## src/rtl/pipe_pkg.sv

```systemverilog
// rtl/pipe_pkg.sv - shared slice state type and occupancy width helper
package pipe_pkg;

   typedef enum logic [1:0] {
      EMPTY = 2'd0,
      ONE   = 2'd1,
      TWO   = 2'd2
   } slot_state_t;

   // Counter must represent 0 .. 2*stages inclusive.
   function automatic int occ_width(input int stages);
      return $clog2(2 * stages + 1);
   endfunction

endpackage

```

## src/rtl/skid_slice.sv

```systemverilog
// rtl/skid_slice.sv - one elastic slice: main register M, skid register S, registered ready
module skid_slice
   import pipe_pkg::*;
#(
   parameter int               WIDTH     = 32,
   parameter logic [WIDTH-1:0] RESET_VAL = '0
) (
   input  logic             i_clk,
   input  logic             i_reset,
   input  logic             i_flush,
   input  logic             i_up_valid,
   output logic             o_up_ready,
   input  logic [WIDTH-1:0] i_up_data,
   output logic             o_dn_valid,
   input  logic             i_dn_ready,
   output logic [WIDTH-1:0] o_dn_data
);

   slot_state_t      r_state;
   slot_state_t      w_next;
   logic [WIDTH-1:0] r_m;
   logic [WIDTH-1:0] r_s;
   logic             r_ready;
   logic             w_acc;
   logic             w_rel;

   assign w_acc      = i_up_valid & r_ready;
   assign w_rel      = (r_state != EMPTY) & i_dn_ready;
   assign o_up_ready = r_ready;
   assign o_dn_valid = (r_state != EMPTY);
   assign o_dn_data  = r_m;

   always_comb begin
      w_next = r_state;
      case (r_state)
         EMPTY: if (w_acc) w_next = ONE;
         ONE: begin
            if (w_acc && !w_rel)      w_next = TWO;
            else if (!w_acc && w_rel) w_next = EMPTY;
         end
         TWO:     if (w_rel) w_next = ONE;
         default: w_next = EMPTY;
      endcase
   end

   // Ready is stored from the next state so it never sees the downstream ready combinationally.
   always_ff @(posedge i_clk) begin
      if (i_reset) begin
         r_state <= EMPTY;
         r_ready <= 1'b1;
         r_m     <= RESET_VAL;
         r_s     <= RESET_VAL;
      end else if (i_flush) begin
         r_state <= EMPTY;
         r_ready <= 1'b1;
      end else begin
         r_state <= w_next;
         r_ready <= (w_next != TWO);
         if ((r_state == EMPTY && w_acc) || (r_state == ONE && w_acc && w_rel))
            r_m <= i_up_data;
         else if (r_state == TWO && w_rel)
            r_m <= r_s;
         if (r_state == ONE && w_acc && !w_rel)
            r_s <= i_up_data;
      end
   end

endmodule

```

## src/rtl/pipe_stage_reg.sv

```systemverilog
// rtl/pipe_stage_reg.sv - chain of STAGES skid slices with occupancy count and flush/reset ready masking
module pipe_stage_reg
   import pipe_pkg::*;
#(
   parameter int               WIDTH     = 32,
   parameter int               STAGES    = 1,
   parameter logic [WIDTH-1:0] RESET_VAL = '0
) (
   input  logic                           i_clk,
   input  logic                           i_reset,
   input  logic                           i_flush,
   input  logic                           i_in_valid,
   output logic                           o_in_ready,
   input  logic [WIDTH-1:0]               i_in,
   output logic                           o_out_valid,
   input  logic                           i_out_ready,
   output logic [WIDTH-1:0]               o_out,
   output logic [occ_width(STAGES)-1:0]   o_occupancy
);

   localparam int OCC_W = occ_width(STAGES);

   logic [STAGES:0]  w_valid;
   logic [STAGES:0]  w_ready;
   logic [WIDTH-1:0] w_data [STAGES+1];
   logic [OCC_W-1:0] r_occ;
   logic             w_in_xfer;
   logic             w_out_xfer;

   assign w_valid[0]      = i_in_valid;
   assign w_data[0]       = i_in;
   assign w_ready[STAGES] = i_out_ready;

   for (genvar k = 0; k < STAGES; k++) begin : g_slice
      skid_slice #(
         .WIDTH     (WIDTH),
         .RESET_VAL (RESET_VAL)
      ) u_slice (
         .i_clk      (i_clk),
         .i_reset    (i_reset),
         .i_flush    (i_flush),
         .i_up_valid (w_valid[k]),
         .o_up_ready (w_ready[k]),
         .i_up_data  (w_data[k]),
         .o_dn_valid (w_valid[k+1]),
         .i_dn_ready (w_ready[k+1]),
         .o_dn_data  (w_data[k+1])
      );
   end

   assign o_in_ready  = w_ready[0] & ~i_flush & ~i_reset;
   assign o_out_valid = w_valid[STAGES];
   assign o_out       = w_data[STAGES];
   assign o_occupancy = r_occ;

   assign w_in_xfer  = i_in_valid & o_in_ready;
   assign w_out_xfer = o_out_valid & i_out_ready;

   always_ff @(posedge i_clk) begin
      if (i_reset || i_flush) begin
         r_occ <= '0;
      end else if (w_in_xfer && !w_out_xfer) begin
         r_occ <= r_occ + OCC_W'(1);
      end else if (!w_in_xfer && w_out_xfer) begin
         r_occ <= r_occ - OCC_W'(1);
      end
   end

endmodule

```

## config.mk

```make
export PLATFORM = asap7
export DESIGN_NAME = pipe_stage_reg
export DESIGN_NICKNAME = d
export VERILOG_FILES = /design/src/rtl/pipe_pkg.sv /design/src/rtl/skid_slice.sv /design/src/rtl/pipe_stage_reg.sv
export SDC_FILE = /design/constraint.sdc
export NUM_CORES = 1
export LEC_CHECK = 0
export ABC_AREA = 1
export ABC_CLOCK_PERIOD_IN_PS = 480
export BUFFER_PORTS_ARGS = -buffer_cell BUFx2_ASAP7_75t_R
export CAP_MARGIN = 20
export CORE_ASPECT_RATIO = 1.5
export CORE_MARGIN = 3
export CORE_UTILIZATION = 55
export CORNER = BC
export CTS_CLUSTER_DIAMETER = 8
export DETAILED_ROUTE_END_ITERATION = 7
export PLACE_DENSITY = 0.79
export SYNTH_ARGS = -nofsm -noshare
export SYNTH_HDL_FRONTEND = slang
export SYNTH_HIERARCHICAL = 1
export SYNTH_MINIMUM_KEEP_SIZE = 0
export SYNTH_SLANG_ARGS = --single-unit
```

## constraint.sdc

```tcl
# times in ps, capacitances in fF
create_clock -name i_clk -period 480 [get_ports i_clk]
set_input_delay 24 -clock i_clk [delete_from_list [all_inputs] [get_ports i_clk]]
set_output_delay 24 -clock i_clk [all_outputs]
set_load 2 [all_outputs]
```

== Yosys cells after proc, flatten, opt, wreduce, memory -nomap -nowiden ==
Cells that the tools add are included.
Storage, ports and cells
  register bits after elaboration: 69
  logic and storage cells: 47
Cells by class
  $add $sub $neg: 2
  equal/unequal tests: 3
  multiplexer cells: 9
  bitwise gates (word level): 7
  reduce and logical (&&, ||, !) cells: 21
Operator list (count)
  32-bit two-way mux: 2
  2-bit two-way mux: 6
  1-bit logical AND: 9
  2-bit case mux with 3 select lines: 1
  2-bit nonzero test: 3
  1-bit AND: 5
  2-bit AND reduction: 2
  1-bit logical NOT: 3
  2-bit by 1-bit adder with 2-bit output, second input constant: 1
  2-bit by 1-bit == test with 1-bit output, second input constant: 1
  2-bit == test, second input constant: 1
  2-bit logical NOT: 1
  1-bit logical OR: 2
  2-bit != test, second input constant: 1
  1-bit inverter: 2
  2-bit OR reduction: 1
  2-bit by 1-bit subtractor with 2-bit output, second input constant: 1

== Depth between registers and ports, before layout ==
Gate-level depths: netlist of the first run.
  depth after elaboration: 8
  gate-level depth with buffers: 8
  gate-level depth less buffers: 7

== Hierarchy ==
The synthesis of the first run kept the hierarchy.
Modules (own cells, without submodules)
  skid_slice: instances 1, cells each 445, area an instance 52.488 sq um, sequential area each 19.537 sq um
  pipe_stage_reg: instances 1, cells each 26, area an instance 3.208 sq um, sequential area each 0.583 sq um

== Worst setup path before layout of the first run ==
No wires, ideal clock.
  path kind: flip-flop to flip-flop
  start: reg g_slice[0].u_slice.r_state[0]
  end: reg g_slice[0].u_slice.r_m[0]
  library setup time: 10.2 ps
  arrival time: 160.7 ps
  required time: 469.8 ps
  slack: 309.1 ps
  cell stages (with the launch flop): 8
  path buffers: 1
  path through: DFFHQNx1 > INVx1 > OR3x1 > INVx1 > OAI21x1 > BUFx3 > NOR2x1 > NOR2x1
On the way
  cells in the longest elaborated chain, start to end: 6
  elaborated cells on any way between the ends: 13
  those cells by class: 2 x eq/ne; 1 x mux; 1 x bitwise; 9 x reduce/logical
RTL lines
  from (decl): RTL line skid_slice.sv:19  | slot_state_t r_state;
  from (signal assigned): RTL line skid_slice.sv:57  | r_state <= w_next;
  2-bit by 1-bit == test with 1-bit output / 2-bit nonzero test (equally long branches): RTL line skid_slice.sv:59, skid_slice.sv:28
  1-bit logical AND / 1-bit AND (equally long branches): RTL line skid_slice.sv:59, skid_slice.sv:28
  1-bit logical AND: RTL line skid_slice.sv:59  | if ((r_state == EMPTY && w_acc) || (r_state == ONE && w_acc && w_rel))
  1-bit logical OR: RTL line skid_slice.sv:59
  2-bit nonzero test (no source line)
  2-bit AND reduction (no source line)
  to (signal assigned): RTL line skid_slice.sv:60  | r_m <= i_up_data;
  to (signal assigned): RTL line skid_slice.sv:62  | r_m <= r_s;
  to (decl): RTL line skid_slice.sv:21  | logic [WIDTH-1:0] r_m;
Parallel ways exist; a longest one is shown, timed or not.
A chain may end at the register's enable or synchronous reset.

== Final worst setup path of the first run ==
  start: reg g_slice[0].u_slice.r_ready
  end: reg g_slice[0].u_slice.r_s[10]
On the way
  cells in the longest elaborated chain, start to end: 4
RTL lines
  from (decl): RTL line skid_slice.sv:23  | logic r_ready;
  from (signal assigned): RTL line skid_slice.sv:58  | r_ready <= (w_next != TWO);
  1-bit AND: RTL line skid_slice.sv:27  | assign w_acc = i_up_valid & r_ready;
  1-bit logical AND (2 in a row): RTL line skid_slice.sv:63  | if (r_state == ONE && w_acc && !w_rel)
  2-bit AND reduction (no source line)
  to (signal assigned): RTL line skid_slice.sv:64  | r_s <= i_up_data;
  to (decl): RTL line skid_slice.sv:22  | logic [WIDTH-1:0] r_s;
Every way passes these cells.

==> results of run 1 <==
## worst max-delay path by stage
stage                                        from                               end  slack, ps  cells after the start
finish              g_slice[0].u_slice/o_up_ready        g_slice[0].u_slice/r_s[10]        180                      6
global route        g_slice[0].u_slice/o_up_ready        g_slice[0].u_slice/r_s[11]        163                      6
CTS                 g_slice[0].u_slice/o_up_ready        g_slice[0].u_slice/r_s[10]        183                      6
detailed placement  g_slice[0].u_slice/r_state[0]  g_slice[0].u_slice/o_dn_data[23]        181                      7
global placement    g_slice[0].u_slice/o_up_ready         g_slice[0].u_slice/r_s[1]        182                      6
floorplan           g_slice[0].u_slice/r_state[0]   g_slice[0].u_slice/o_dn_data[0]        309                      7
## flip-flops by register name (all words and copies together), names as in the netlist
register                    cells
g_slice.u_slice/r_state         2
g_slice.u_slice/o_up_ready      1
o_occupancy                     2
g_slice.u_slice/o_dn_data      32
g_slice.u_slice/r_s            32
## routing by layer
layer / GRT usage / routed length [um] / vias to the layer above
M3: 0.0972 / 504 / 134
M4: 0.0244 / 99 / 58
M7: 0 / 0 / -
M6: 0 / 0 / 0
M5: 0.0333 / 93 / 0
M1: - / - / 1636
M2: 0.0986 / 381 / 1921
## metrics by stage
step	worst slack, ps	hold WS [ps]
after floorplan	309	29.6
after global placement	182	42.4
after detailed placement	181	42.6
after CTS	183	2.66
after global routing	163	2.21
final	180	4.38
## power by group through the flow
stage / clock [mW] / combinational (mW) / sequential [mW]
6_report: 0.144 / 0.0984 / 0.232
5_1_grt: 0.151 / 0.104 / 0.232
4_1_cts: 0.145 / 0.0998 / 0.232
3_5_place_dp: 0 / 0.0934 / 0.240
3_3_place_gp: 0 / 0.0926 / 0.240
2_1_floorplan: 0 / 0.0710 / 0.239
## worst register-to-register path: stages, from the launching register on
cell and delay (ps):
DFFHQNx1 42, INVx3 13, NAND2x2 11, BUFx3 50, NOR2x1 32, NAND2x2 93
OA21x2 52
## repair_timing
action / CTS / global route
setup buffers: 0 / 0
setup endpoints to repair: 0 / 0
hold endpoints to repair: 33 / 0
hold buffers: 33 / 0
## layout make-up
type	count	area (um^2)	share of cell area
tap	88	2.57	0.0392
clock inverter	1	0.0729	0.00111
inverter	114	5.04	0.0770
timing repair buffer	111	8.18	0.125
clock buffer	13	1.41	0.0216
sequential	69	20.1	0.307
multi-input combinational	260	28.1	0.429
## cells by family (layout without fill, tap and decap cells)
logic type             Yosys count  after routing  synth area share
AND/OR/NAND/NOR                 88             88             0.151
XOR/XNOR                         2              2           0.00602
buffers and inverters          142            239             0.134
flip-flops                      69             69             0.361
AO/OA/AOI/OAI                  170            170             0.347
## cell usage in the layout (no fill, tap or decap), types with 2 or more instances in the layout
| master | n |
|---|---|
| OA21x2 | 33 |
| NAND2x1 | 4 |
| NOR2x1 | 69 |
| OAI21x1 | 99 |
| INVx3 | 2 |
| NAND3x1 | 2 |
| NAND2x2 | 4 |
| BUFx2 | 107 |
| BUFx4 | 9 |
| AOI21x1 | 38 |
| DFFHQNx1 | 69 |
| BUFx3 | 6 |
| AND2x2 | 3 |
| INVx1 | 111 |
| INVx2 | 2 |
==> impl_metrics.toml, run 1 <==
[yosys]
synthCells = 471
synth.area.top_cells = "DFFHQNx1 (36%), OAI21x1 (21%), NOR2x1 (11%)"
ys_ff_latch = 69
avgSynthCellArea_um2 = 0.118
syn-cell-area_um2 = 55.7
ys.flop_type = "DFFHQNx1"
synth-seq-area-share = 0.361
synth_top_area_frac = 0.361
async_reset_ff_frac = 0
synth_cell_type_count = 24
synthesis.nets = 508
yosys-top-cells-count = "INVx1 (111), OAI21x1 (99), DFFHQNx1 (69), NOR2x1 (69), AOI21x1 (38)"
yosysTopAreaCell = "DFFHQNx1"
synth.most_common_cell = "INVx1"
ys_warn_count = 33

[placement]
portBuffers = 72
place_area_um2 = 61.6
post-place-cells = 609
routabilityCongestion = 0.516
dp.final_hpwl_um = 828

[sta]
setup_viol = 0
rsz0062_at_grt = "false"
setup_tns_ps = 0
timing.fmax_mhz = 3340
period_minus_slack_ps = 300
skew_ps = 1.98
worst_pin_slew_ps = 214
post-route-period-util = 0.624
hold_viol_final = 0
drv_slew = 0
slew_headroom = 0.331

[floorplanning]
io_pins = 73
die-area_um2 = 260
core_um2 = 96.9
die_h_um = 18.3
initial_utilization = 0.575
die_w_um = 14.2
rows = 44

[pwr]
switching_share = 0.290
p_clk_frac = 0.303
p_seq_frac = 0.489
p_leak_nw = 37.4
comb_power_share = 0.207
switchingPower_mw = 0.138
power_density_nw_per_um2 = 7240
p_int_mw = 0.337
irDropWorstVdd_mv = 1.71
total_power_mw = 0.475

[grt]
grt.overflow.total = 0
first_global_vias = 3746
track_usage = 0.0517
grt_pass1_wl_um = 1750
grt_max_degree = 65

[critical_path]
reg2reg_slack_ps = 180
required_ps = 518
startpoint_type = "flop"
path_cells = "INVx3 > NAND2x2 > BUFx3 > NOR2x1 > NAND2x2 > OA21x2"
worstReg2RegStart = "g_slice[0].u_slice/o_up_ready"
crit_arrival_ps = 338
slowest_delay_ps = 93
path_class = "flop to flop"
crit_buf_inv = 2
r2r-end = "g_slice[0].u_slice/r_s[10]"
critPathTopFamily = "simple AND/OR/NAND/NOR gates"
cpMostUsedCell = "NAND2x2"
endpoint_kind = "flop"
slowest_stage = "NAND2x2"
rr_worst_depth = 6
critPathMaxFanout = 64

[status]
status = "complete, no violations"

[routing]
first_pass_iters = 3
ant_nets = 0
post_drt_wl_per_cell_um = 1.64
remaining_drc_errors = 0
via_per_inst = 5.71
num_vias = 3749
wirelength_um = 1080
initialDrtViolationCount = 39

[layout]
postLayoutCoreUtil = 0.676
fillers = 593
syn_to_final_growth_pct = 17.6
antenna_cells = 0
finalInstanceArea_um2 = 65.5
fin_nets = 602
drive_gt1_frac = 0.301
stdcell_count = 656

[clocking]
clock_sinks = 69
cts_made_buffers = 9
h-tree-depth = 3
cts_tree = "done"
clkTransAtPathRegs_ps = 15
clock_latency_ps = 45
cts_resized = 0
cts_root_buf = "BUFx4"
cts_buffer_depth = 2

[hold_path]
worstHoldStart = "i_flush"
whs_endpoint = "g_slice[0].u_slice/r_state[1]"
whs_path_depth = 3
holdCritPathClass = "input port to flop"

[job]
max-cap-violations = 0
(Power assumes the default switching activity.)
==> run 2: changes to the inputs <==
Settings changed: ABC_CLOCK_PERIOD_IN_PS 480 to 244, CORE_UTILIZATION 55 to 52.
Clock period 480 ps to 244 ps, I/O delays scaled along.
==> run 2 against run 1 <==
Wire length rose by 4.7%. Fmax rose by 40%. Core utilization fell by 0.93 points. Cell area rose by 6.5%. Clock power rose to 2.8 times the previous value. Clock-buffer cell count rose by 3. Combinational power rose by 110%. Via count rose by 7.9%. Critical path depth did not move. Non-clock buffer count rose by 42. Register-to-register slack got worse by 150 ps. Flip-flop and latch count did not move. Largest power group unchanged. Highest routed layer unchanged.
==> impl_metrics.toml, run 2 (same netlist as run 1, synthesis figures left out) <==
[routing]
wirelength_um = 1130
ant_nets = 0
remaining_drc_errors = 0
m3_length_um = 556
post_drt_wl_per_cell_um = 1.60
initialDrtViolationCount = 56
first_pass_iters = 2
wl_m4_um = 102
routed.top_layer = "M5"
num_vias = 4047
via_per_inst = 5.75
wirelength_m2_um = 392

[critical_path]
path_cells = "INVx3 > NAND2x2 > NOR2x1 > NAND2x2 > BUFx6f > OA21x2"
worstSetupEndpoint = "g_slice[0].u_slice/r_s[8]"
slowest_stage = "DFFHQNx1"
startpoint_type = "flop"
critPathTopFamily = "simple AND/OR/NAND/NOR gates"
cpMostUsedCell = "NAND2x2"
endpoint_kind = "flop"
crit_buf_inv = 2
path_class = "flop to flop"
crit_arrival_ps = 253
slowest_delay_ps = 42
critPathMaxFanout = 34
worstReg2RegStart = "g_slice[0].u_slice/o_up_ready"
reg2reg_slack_ps = 31
r2r-end = "g_slice[0].u_slice/r_s[8]"
rr_worst_depth = 6
required_ps = 283
startpoint = "g_slice[0].u_slice/o_up_ready"
path_depth = 6

[layout]
antenna_cells = 0
fin_nets = 644
finalInstanceArea_um2 = 69.8
syn_to_final_growth_pct = 25.3
drive_gt1_frac = 0.351
final_cell_mix = "BUFx2 (141), INVx1 (111), OAI21x1 (99), NOR2x1 (69), DFFHQNx1 (69)"
layout_commonest_cell = "BUFx2"

[floorplanning]
die-area_um2 = 270
rows = 46
core_um2 = 105
io_pins = 73
initial_utilization = 0.532
die_w_um = 14.5
die_h_um = 18.7

[hold_path]
holdCritPathClass = "input port to flop"

[sta]
worst_pin_slew_ps = 98.9
slew_headroom = 0.691
timing.fmax_mhz = 4690
worst_slack_ps = 30.7
fin_hold_ws_ps = 2.83
post-route-period-util = 0.874
skew_ps = 2.57
setup_tns_ps = 0
hold_viol_final = 0
setup_viol = 0
drv_slew = 0
rsz0062_at_grt = "false"
period_minus_slack_ps = 213

[clocking]
clkTransAtPathRegs_ps = 16
clock_sinks = 69
cts_made_buffers = 9
cts_buffer_depth = 2
clock_latency_ps = 46
h-tree-depth = 3
cts_tree = "done"
cts_resized = 0
cts_root_buf = "BUFx4"

[status]
status = "complete, no violations"

[pwr]
p_leak_nw = 40.8
irDropWorstVdd_mv = 4.87
power_density_nw_per_um2 = 15300
total_power_mw = 1.07

[grt]
grt_max_degree = 35
grt.overflow.total = 0
first_global_vias = 4062
track_usage = 0.0535
grt_pass1_wl_um = 1880

[placement]
dp.final_hpwl_um = 862
portBuffers = 72
routabilityCongestion = 0.537
pre_cts_slack_ps = 34.0
place_area_um2 = 62.5

[job]
max-cap-violations = 0
run 2: stage by stage:
step | instances | utilization
final | 704 | 0.667
after global routing | 704 | 0.667
after CTS | 704 | 0.667
after detailed placement | 620 | 0.597
after global placement | 620 | 0.597
after floorplan | 471 | -
run 2: area by class of cell:
cell class,count,area (um^2)
clock buffer,16,2.36
fill,597,34.8
inverter,114,5.04
multi-input combinational,260,28.1
sequential,69,20.1
tap,92,2.68
timing repair buffer,153,11.5
run 2: how the worst min path moves through the flow:
stage          startpoint                          to  slack (ps)  cells after the start
2_1_floorplan    i_in[22]  g_slice[0].u_slice/r_s[22]          18                      1
3_3_place_gp      i_in[0]   g_slice[0].u_slice/r_s[0]          31                      2
3_5_place_dp      i_in[7]   g_slice[0].u_slice/r_s[7]          31                      2
4_1_cts        i_in_valid              o_occupancy[1]           2                      5
5_1_grt          i_in[22]  g_slice[0].u_slice/r_s[22]           1                      4
6_report       i_in_valid              o_occupancy[1]           3                      5
run 2: tightest hold or removal path: stages:
cell and delay (ps):
BUFx2 16, NAND3x2 10, XOR2x1 9, OAI21x1 6, AOI21x1 6
run 2: routing by layer:
| layer | vias up | global-route usage |
|---|---|---|
| M7 | - | 0 |
| M6 | 0 | 0 |
| M5 | 0 | 0.0249 |
| M4 | 54 | 0.0269 |
| M3 | 157 | 0.112 |
| M2 | 2115 | 0.0969 |
| M1 | 1721 | - |
run 2: report_power, final:
part | switching, mW | internal (mW) | leakage, nW
clock | 0.157 | 0.249 | 2.04
combinational | 0.123 | 0.0832 | 27.5
sequential | 0.00707 | 0.449 | 11.3
total | 0.287 | 0.782 | 40.8
run 2: timing repair:
action / in CTS / in global routing
hold buffers: 68 / 0
setup buffers: 0 / 0
endpoints found under the hold margin: 68 / 0
